File: src/rtl/arp_rx_parser.sv
// ARP receive parser: captures the 28-byte ARP body from the post-MAC stream,
// validates it and holds one result behind a valid/ready handshake.
// Statistics counters are built only when ARP_RX_STATS_EN is defined.
module arp_rx_parser #(
  parameter int DATA_W    = 32,
  parameter bit FILTER_IP = 1'b1
) (
  input  logic              clk,
  input  logic              rst_n,
  input  logic [31:0]       dev_ip_addr_i,
  input  logic              rcv_op_i,
  input  logic              rcv_op_st_i,
  input  logic              rcv_op_end_i,
  input  logic [DATA_W-1:0] rcv_data_i,
  input  logic [15:0]       prot_type_i,
  output logic              out_valid_o,
  input  logic              out_ready_i,
  output logic [15:0]       opcode_o,
  output logic              is_grat_o,
  output logic [47:0]       sender_haddr_o,
  output logic [47:0]       target_haddr_o,
  output logic [31:0]       sender_paddr_o,
  output logic [31:0]       target_paddr_o,
  output logic [15:0]       rx_ok_cnt_o,
  output logic [15:0]       rx_drop_cnt_o
);

  localparam int NB = DATA_W / 8;
  localparam logic [8:0] NB9 = 9'(NB);

  typedef enum logic [1:0] {IDLE, RX, CHECK} state_t;
  state_t state, state_nxt;

  logic [7:0] byte_cnt;
  logic [7:0] cap [28];
  logic [8:0] lane_pos [NB];
  logic [8:0] cnt_sum;
  logic       start_ok, beat_cap, abort, frame_ok, load;

  logic [15:0] htype, ptype, opcode;
  logic [7:0]  hlen, plen;
  logic [47:0] sha, tha;
  logic [31:0] spa, tpa;

  assign htype  = {cap[0], cap[1]};
  assign ptype  = {cap[2], cap[3]};
  assign hlen   = cap[4];
  assign plen   = cap[5];
  assign opcode = {cap[6], cap[7]};
  assign sha    = {cap[8], cap[9], cap[10], cap[11], cap[12], cap[13]};
  assign spa    = {cap[14], cap[15], cap[16], cap[17]};
  assign tha    = {cap[18], cap[19], cap[20], cap[21], cap[22], cap[23]};
  assign tpa    = {cap[24], cap[25], cap[26], cap[27]};

  assign start_ok = rcv_op_i & rcv_op_st_i & (prot_type_i == 16'h0806);

  always_ff @(posedge clk or negedge rst_n) begin
    if (!rst_n) state <= IDLE;
    else        state <= state_nxt;
  end

  // A start beat in RX aborts the current frame; it restarts capture only if it is an ARP start.
  always_comb begin
    state_nxt = state;
    beat_cap  = 1'b0;
    abort     = 1'b0;
    case (state)
      RX: begin
        if (rcv_op_i) begin
          if (rcv_op_st_i) begin
            abort = 1'b1;
            if (start_ok) begin
              beat_cap  = 1'b1;
              state_nxt = rcv_op_end_i ? CHECK : RX;
            end else begin
              state_nxt = IDLE;
            end
          end else begin
            beat_cap = 1'b1;
            if (rcv_op_end_i) state_nxt = CHECK;
          end
        end
      end
      default: begin
        if (start_ok) begin
          beat_cap  = 1'b1;
          state_nxt = rcv_op_end_i ? CHECK : RX;
        end else begin
          state_nxt = IDLE;
        end
      end
    endcase
  end

  always_comb begin
    for (int i = 0; i < NB; i++)
      lane_pos[i] = (rcv_op_st_i ? 9'd0 : {1'b0, byte_cnt}) + 9'(i);
    cnt_sum = {1'b0, byte_cnt} + NB9;
  end

  always_ff @(posedge clk or negedge rst_n) begin
    if (!rst_n) begin
      byte_cnt <= '0;
      for (int i = 0; i < 28; i++) cap[i] <= '0;
    end else if (beat_cap) begin
      if (rcv_op_st_i)    byte_cnt <= NB9[7:0];
      else if (cnt_sum[8]) byte_cnt <= 8'hFF;
      else                byte_cnt <= cnt_sum[7:0];
      for (int i = 0; i < NB; i++)
        if (lane_pos[i] < 9'd28)
          cap[lane_pos[i][4:0]] <= rcv_data_i[DATA_W-1-8*i -: 8];
    end
  end

  assign frame_ok = (byte_cnt >= 8'd28) && (htype == 16'h0001) && (ptype == 16'h0800) &&
                    (hlen == 8'd6) && (plen == 8'd4) &&
                    ((opcode == 16'd1) || (opcode == 16'd2)) &&
                    ((FILTER_IP == 1'b0) || (tpa == dev_ip_addr_i) || (spa == tpa));

  // A passing frame only loads when the holding slot is free or being emptied this cycle.
  assign load = (state == CHECK) && frame_ok && (!out_valid_o || out_ready_i);

  always_ff @(posedge clk or negedge rst_n) begin
    if (!rst_n) begin
      out_valid_o    <= 1'b0;
      opcode_o       <= '0;
      is_grat_o      <= 1'b0;
      sender_haddr_o <= '0;
      target_haddr_o <= '0;
      sender_paddr_o <= '0;
      target_paddr_o <= '0;
    end else if (load) begin
      out_valid_o    <= 1'b1;
      opcode_o       <= opcode;
      is_grat_o      <= (spa == tpa);
      sender_haddr_o <= sha;
      target_haddr_o <= tha;
      sender_paddr_o <= spa;
      target_paddr_o <= tpa;
    end else if (out_ready_i) begin
      out_valid_o    <= 1'b0;
    end
  end

`ifdef ARP_RX_STATS_EN
  logic        drop;
  logic [15:0] ok_cnt, drop_cnt;

  assign drop = abort || ((state == CHECK) && !load);

  always_ff @(posedge clk or negedge rst_n) begin
    if (!rst_n) begin
      ok_cnt   <= '0;
      drop_cnt <= '0;
    end else begin
      if (load) ok_cnt   <= ok_cnt + 16'd1;
      if (drop) drop_cnt <= drop_cnt + 16'd1;
    end
  end

  assign rx_ok_cnt_o   = ok_cnt;
  assign rx_drop_cnt_o = drop_cnt;
`else
  logic unused_stats;
  assign unused_stats  = abort;
  assign rx_ok_cnt_o   = 16'h0000;
  assign rx_drop_cnt_o = 16'h0000;
`endif

endmodule

File: config.mk
export PLATFORM = asap7
export DESIGN_NAME = arp_rx_parser
export DESIGN_NICKNAME = d
export VERILOG_FILES = /design/src/rtl/arp_rx_parser.sv
export SDC_FILE = /design/constraint.sdc
export NUM_CORES = 1
export LEC_CHECK = 0
export BUFFER_PORTS_ARGS = -buffer_cell BUFx2_ASAP7_75t_R
export CORE_MARGIN = 1
export CORE_UTILIZATION = 51
export CORNER = TC
export CTS_CLUSTER_SIZE = 14
export DETAILED_ROUTE_END_ITERATION = 7
export PLACE_DENSITY_LB_ADDON = 0.15
export SYNTH_ARGS = -nofsm -noshare
export SYNTH_HDL_FRONTEND = slang
export SYNTH_SLANG_ARGS = --single-unit
export TNS_END_PERCENT = 100
File: constraint.sdc
# times in ps, capacitances in fF
create_clock -name clk -period 770 [get_ports clk]
set_input_delay 115.5 -clock clk [delete_from_list [all_inputs] [get_ports clk]]
set_output_delay 115.5 -clock clk [all_outputs]
set_load 1 [all_outputs]
==> impl_metrics.json, run 1 <==
{
  "stdcell_count": 2611,
  "num_vias": 21430,
  "avgViaCountPerCell": 8.208,
  "clock_latency_ps": 93,
  "busiest_layer": "M2",
  "die_area_um2": 682.2,
  "crit_family": "simple AND/OR/NAND/NOR gates",
  "ios": 296,
  "worst_slack_ps": 183.4,
  "critical_path_required_ps": 830,
  "synth_cells": 1857,
  "max-cap-violations": 0,
  "run_status": "finished with violations",
  "htree_num_levels": 2,
  "start_util_pct": 51.26,
  "post-route-drc-count": 0,
  "final_cell_mix": "DFFASRHQNx1, TIEHIx1, INVx1, BUFx2, AOI22x1",
  "post_cts.repair.setup_buffers": 0,
  "crit_slowest_cell": "DFFASRHQNx1",
  "grtUsageTotal_pct": 13.50,
  "cts-hold-fix-buffers": 0,
  "pre_cts_ws_ps": 209.7,
  "final_area_um2": 338.9,
  "crit_fanout": 70,
  "critPathLaunchType": "flip-flop",
  "layout.nets": 2518,
  "cp.arrival_ps": 647,
  "grt_max_degree": 135,
  "clk_path_buf_depth": 3,
  "gp_congestion": 0.6024,
  "irDropWorstVdd_mv": 1.608,
  "m2_usage_pct": 32.44,
  "wl_per_cell_um": 3.002,
  "dp_hpwl_um": 5136,
  "setup_violations": 0,
  "clock.fmax_mhz": 1705,
  "first_pass_iters": 4,
  "total_leakage_power_nw": 267.2,
  "powerDensity_mw_per_mm2": 3329,
  "multi_input_area_um2": 111.0,
  "slew_viol_final": 77,
  "failed_checks": "max-slew violations",
  "post-route-period-util_pct": 76.18,
  "dpl_cell_area_um2": 326.9,
  "path_cells": "OR3x1 > AND2x2 > INVx1 > AND4x1 > AND3x1 > NAND2x1 > BUFx10 > BUFx24 > AOI22x1",
  "yosysUniqueCellTypes": 38,
  "worst-path-buf-inv": 3,
  "cts_tree": "built",
  "nFillCells": 2934,
  "endpoint_kind": "flip-flop",
  "cts_made_buffers": 35,
  "cts_sinks": 411,
  "drive_above_1_share_pct": 22.85,
  "overflow": 0,
  "hp-class": "in -> async",
  "num_rows": 89,
  "seq_area_um2": 155.8,
  "grt_pass1_vias": 18510,
  "clockRootBuffer": "BUFx8",
  "area_delta_synth_final_pct": 14.22,
  "grt_pass1_wl_um": 11350,
  "synth_warnings": 1,
  "synthFlopType": "DFFASRHQNx1",
  "fin_skew_ps": 9.255,
  "die_x_um": 26.12,
  "antenna_cells": 0,
  "use_m3_pct": 26.77,
  "place_inst": 2572,
  "cts_resized": 0,
  "cpPeakStageDelay_ps": 111,
  "worst-slew-pin-transition_ps": 422.3,
  "syn_area_um2": 296.7,
  "finalCriticalPeriod_ps": 586.6,
  "final_util_pct": 58.55,
  "use_m4_pct": 4.266,
  "synth.avg_cell_area_um2": 0.1598,
  "critPathKind": "reg -> reg",
  "die_h_um": 26.12,
  "port-buffer-count": 263,
  "clkTransAtPathRegs_ps": 13,
  "drtIter0Drc": 715,
  "routed_wl_um": 7839,
  "ant_nets": 0,
  "relSlewSlack_pct": -31.98,
  "core_area_um2": 578.7,
  "rsz0062_at_grt": "false",
  "tns_ps": 0,
  "synth-seq-cells": 411,
  "seq_area_frac_synth_pct": 52.52,
  "async_flop_share_pct": 100.0,
  "finalHoldViolations": 0
}
==> registers in the layout, summed over array words and instances, names as in the netlist <==
register	flops
cap	208
sender_haddr_o	48
target_haddr_o	48
sender_paddr_o	32
target_paddr_o	32
opcode_o	16
hlen	8
plen	8
byte_cnt	7
state	2
is_grat_o	1
out_valid_o	1
==> report_power, final <==
part	switching (mW)	internal, mW
logic	0.0645	0.0276
registers	0.0110	0.487
clock network	0.232	0.306
total	0.307	0.821
==> area by class of cell <==
cell class	instances	share of cell area, %
multi-input cells	931	32.74
tie cells	443	5.718
clock buffers	37	3.287
well taps	178	1.532
flip-flops and latches	411	45.98
repair buffers	278	6.351
clock inverters	1	0.1033
inverters	332	4.286
==> per-stage QoR <==
step                hold WS [ps]  power (mW)
floorplan                  54.24      0.5668
finish                     25.02       1.128
CTS                        33.28       1.128
detailed placement         56.93      0.5970
global placement           55.95      0.5962
global route               24.64       1.154
==> synthesized netlist by cell type (3+ instances only) <==
library cell	n	area share, %
BUFx3	21	0.62
AO22x1	130	5.7
AO32x1	44	1.7
AOI22x1	168	8.3
AO21x1	42	1.2
AOI21x1	19	0.75
AND4x1	33	1.1
AND3x1	15	0.44
OR2x2	5	0.15
XOR2x2	33	1.8
XNOR2x2	29	1.6
OA211x2	32	1.3
OR3x1	26	0.77
AND5x1	16	0.63
OA21x2	94	3.2
NAND2x1	84	2.5
DFFASRHQNx1	411	53
OR4x1	6	0.21
OAI22x1	5	0.25
INVx1	332	4.9
NOR2x1	33	0.97
BUFx2	148	3.6
OAI21x1	16	0.63
AO221x1	49	2.4
AND2x2	42	1.2
OR5x1	3	0.12
BUFx12f	8	0.71
==> kinds of logic after synthesis <==
| kind of cell | share of synthesized area, % |
|---|---|
| flops | 52.52 |
| xor+xnor | 3.352 |
| buf+inv | 10.06 |
| compound gates | 25.87 |
| other cells | 0.02949 |
| simple gates | 8.173 |
==> final timing paths <==
check | startpoint | depth (start not counted) | endpoint | slack (ps)
max in group asynchronous | rst_n | 2 | cap[166] | 464
hold / removal | rst_n | 1 | opcode_o[13] | 25
setup / recovery | byte_cnt[3] | 9 | sender_haddr_o[44] | 183
setup reg to reg | byte_cnt[3] | 9 | sender_haddr_o[44] | 183
min in group clk | rcv_op_end_i | 2 | state[0] | 37
hold reg to reg | cap[76] | 1 | target_haddr_o[44] | 52
==> routing by layer <==
metal / up-vias / wire length, µm / part of all wire [%]
M3: 1976 / 3804 / 49
M5: 2 / 295 / 3.8
M6: 2 / 0 / 0
M7: - / 5 / 0.064
M2: 12110 / 2589 / 33
M1: 7073 / - / -
M4: 271 / 1143 / 15
Note: power is estimated with default switching activity, not from simulation.
==> inputs of run 2 (changes only) <==
==> constraint.sdc (replaced) <==
# times in ps, capacitances in fF
create_clock -name clk -period 530 [get_ports clk]
set_input_delay 79.5 -clock clk [delete_from_list [all_inputs] [get_ports clk]]
set_output_delay 79.5 -clock clk [all_outputs]
set_load 1 [all_outputs]
==> impl_metrics.json, run 2 (synthesis gave the netlist of run 1 again) <==
{
  "run_status": "complete, no violations",
  "cts_tree": "built",
  "p_sw_share_pct": 27.26,
  "clkTransAtPathRegs_ps": 13,
  "max-cap-violations": 0,
  "post-route-period-util_pct": 93.12,
  "die_x_um": 26.12,
  "dp_hpwl_um": 5164,
  "port-buffer-count": 263,
  "r2r_cells": 8,
  "clkPwrFrac_pct": 47.7,
  "critical_path_required_ps": 606,
  "area_delta_synth_final_pct": 14.93,
  "rr_endpoint": "sender_haddr_o[28]",
  "hp-class": "in -> async",
  "clk_path_buf_depth": 3,
  "largest_register_ff_count": 208,
  "core_area_um2": 578.7,
  "antenna_cells": 0,
  "wl_per_cell_um": 2.963,
  "ant_nets": 0,
  "rr_startpoint": "byte_cnt[2]",
  "grt_pass1_vias": 18600,
  "first_pass_iters": 5,
  "crit_slowest_cell": "DFFASRHQNx1",
  "num_rows": 89,
  "cp_common_cell": "AND2x2",
  "seq_power_share_pct": 43.8,
  "clock_latency_ps": 92,
  "regMostFlops": "cap",
  "cp.arrival_ps": 570,
  "endpoint_kind": "flip-flop",
  "setup_violations": 0,
  "switching_power_uw": 447.3,
  "tns_ps": 0,
  "cpPeakStageDelay_ps": 84,
  "ff2ff_setup_slack_ps": 36,
  "finalCriticalPeriod_ps": 493.6,
  "relSlewSlack_pct": 27.85,
  "post-route-drc-count": 0,
  "path_cells": "OR3x1 > AND2x2 > INVx1 > AND4x1 > AND3x1 > AND2x2 > BUFx24 > AOI22x1",
  "overflow": 0,
  "rsz0062_at_grt": "false",
  "gp_congestion": 0.6018,
  "crit_fanout": 69,
  "layout.nets": 2535,
  "cts_sinks": 411,
  "start_util_pct": 51.26,
  "cts_made_buffers": 35,
  "die_area_um2": 682.2,
  "slew_viol_final": 0,
  "grtUsageTotal_pct": 13.50,
  "htree_num_levels": 2,
  "critPathLaunchType": "flip-flop",
  "avgViaCountPerCell": 8.024,
  "fin_skew_ps": 8.996,
  "finalHoldViolations": 0,
  "total_leakage_power_nw": 271.8,
  "reg.largest.list": "cap x208, sender_haddr_o x48, target_haddr_o x48",
  "crit_path_start": "byte_cnt[2]",
  "powerDensity_mw_per_mm2": 4814,
  "grt_max_degree": 92,
  "final_cell_mix": "DFFASRHQNx1, TIEHIx1, INVx1, BUFx2, AOI22x1",
  "irDropWorstVdd_mv": 2.190,
  "drive_above_1_share_pct": 23.39,
  "clock.fmax_mhz": 2026,
  "routed_wl_um": 7788,
  "power_mw": 1.641,
  "drtIter0Drc": 728,
  "critPathKind": "reg -> reg",
  "ios": 296,
  "worst-slew-pin-transition_ps": 230.9,
  "post_cts.repair.setup_buffers": 0,
  "internal-power_mw": 1.194,
  "clockRootBuffer": "BUFx8",
  "grt_pass1_wl_um": 11350,
  "die_h_um": 26.12,
  "pwr-share-comb_pct": 8.5,
  "num_vias": 21090
}
==> run 2: cell count changes in the layout (fill, tap and decap cells not counted) <==
cell    delta
BUFx2      +2
BUFx10     +1
BUFx24     +1
BUFx6f     +3
BUFx3     +10
==> run 2: worst max-delay path by stage <==
stage,slack (ps),depth (start not counted),to
5_1_grt,41,8,sender_haddr_o[19]
4_1_cts,80,8,sender_haddr_o[28]
6_report,36,8,sender_haddr_o[28]
3_3_place_gp,55,8,cap[110]
2_1_floorplan,146,10,cap[198]
3_5_place_dp,48,8,cap[111]
==> run 2: repair_timing <==
action | in CTS | in global routing
setup endpoints to repair | 0 | 0
hold buffers | 2 | 0
hold endpoints to repair | 7 | 0
resized for setup | 0 | 0
==> run 2: power groups by stage <==
stage / sequential (mW) / combinational [mW] / clock (mW)
3_5_place_dp: 0.733 / 0.137 / 0
2_1_floorplan: 0.731 / 0.0926 / 0
4_1_cts: 0.719 / 0.138 / 0.786
3_3_place_gp: 0.733 / 0.136 / 0
5_1_grt: 0.718 / 0.147 / 0.816
6_report: 0.719 / 0.140 / 0.783
==> run 2: routing by layer <==
layer	routed length (µm)	vias to the layer above	global-route usage, %
M1	-	7107	-
M2	2532	11740	33.02
M3	3724	1957	26.74
M4	1226	278	3.850
M5	287	6	3.016
M6	17	0	0
M7	0	-	0.03294
==> run 2: cell type report <==
cell class | instances | area [µm²]
Clock inverter | 1 | 0.3499
Fill cell | 2959 | 237.8
Multi-Input combinational cell | 931 | 111.0
Tie cell | 443 | 19.38
Tap cell | 178 | 5.190
Clock buffer | 37 | 11.14
Sequential cell | 411 | 155.8
Inverter | 332 | 14.52
Timing Repair Buffer | 295 | 23.62
==> run 2: critical path, delay by kind of cell (launching register included) <==
family	cells	cell delay [ps]
AO/OA/AOI/OAI	1	29
buffers and inverters	2	60
flip-flops	1	84
AND/OR/NAND/NOR	5	233
==> run 2: stage by stage <==
stage	instance area, µm²	hold WS (ps)	setup WS, ps	cells	util (%)
2_1_floorplan	316.0	54.24	146.0	2298	-
3_3_place_gp	329.3	56.12	55.42	2588	56.90
3_5_place_dp	329.3	56.40	47.72	2588	56.90
4_1_cts	341.0	11.22	79.89	2628	58.91
5_1_grt	341.0	5.795	41.19	2628	58.91
6_report	341.0	6.725	36.44	2628	58.91
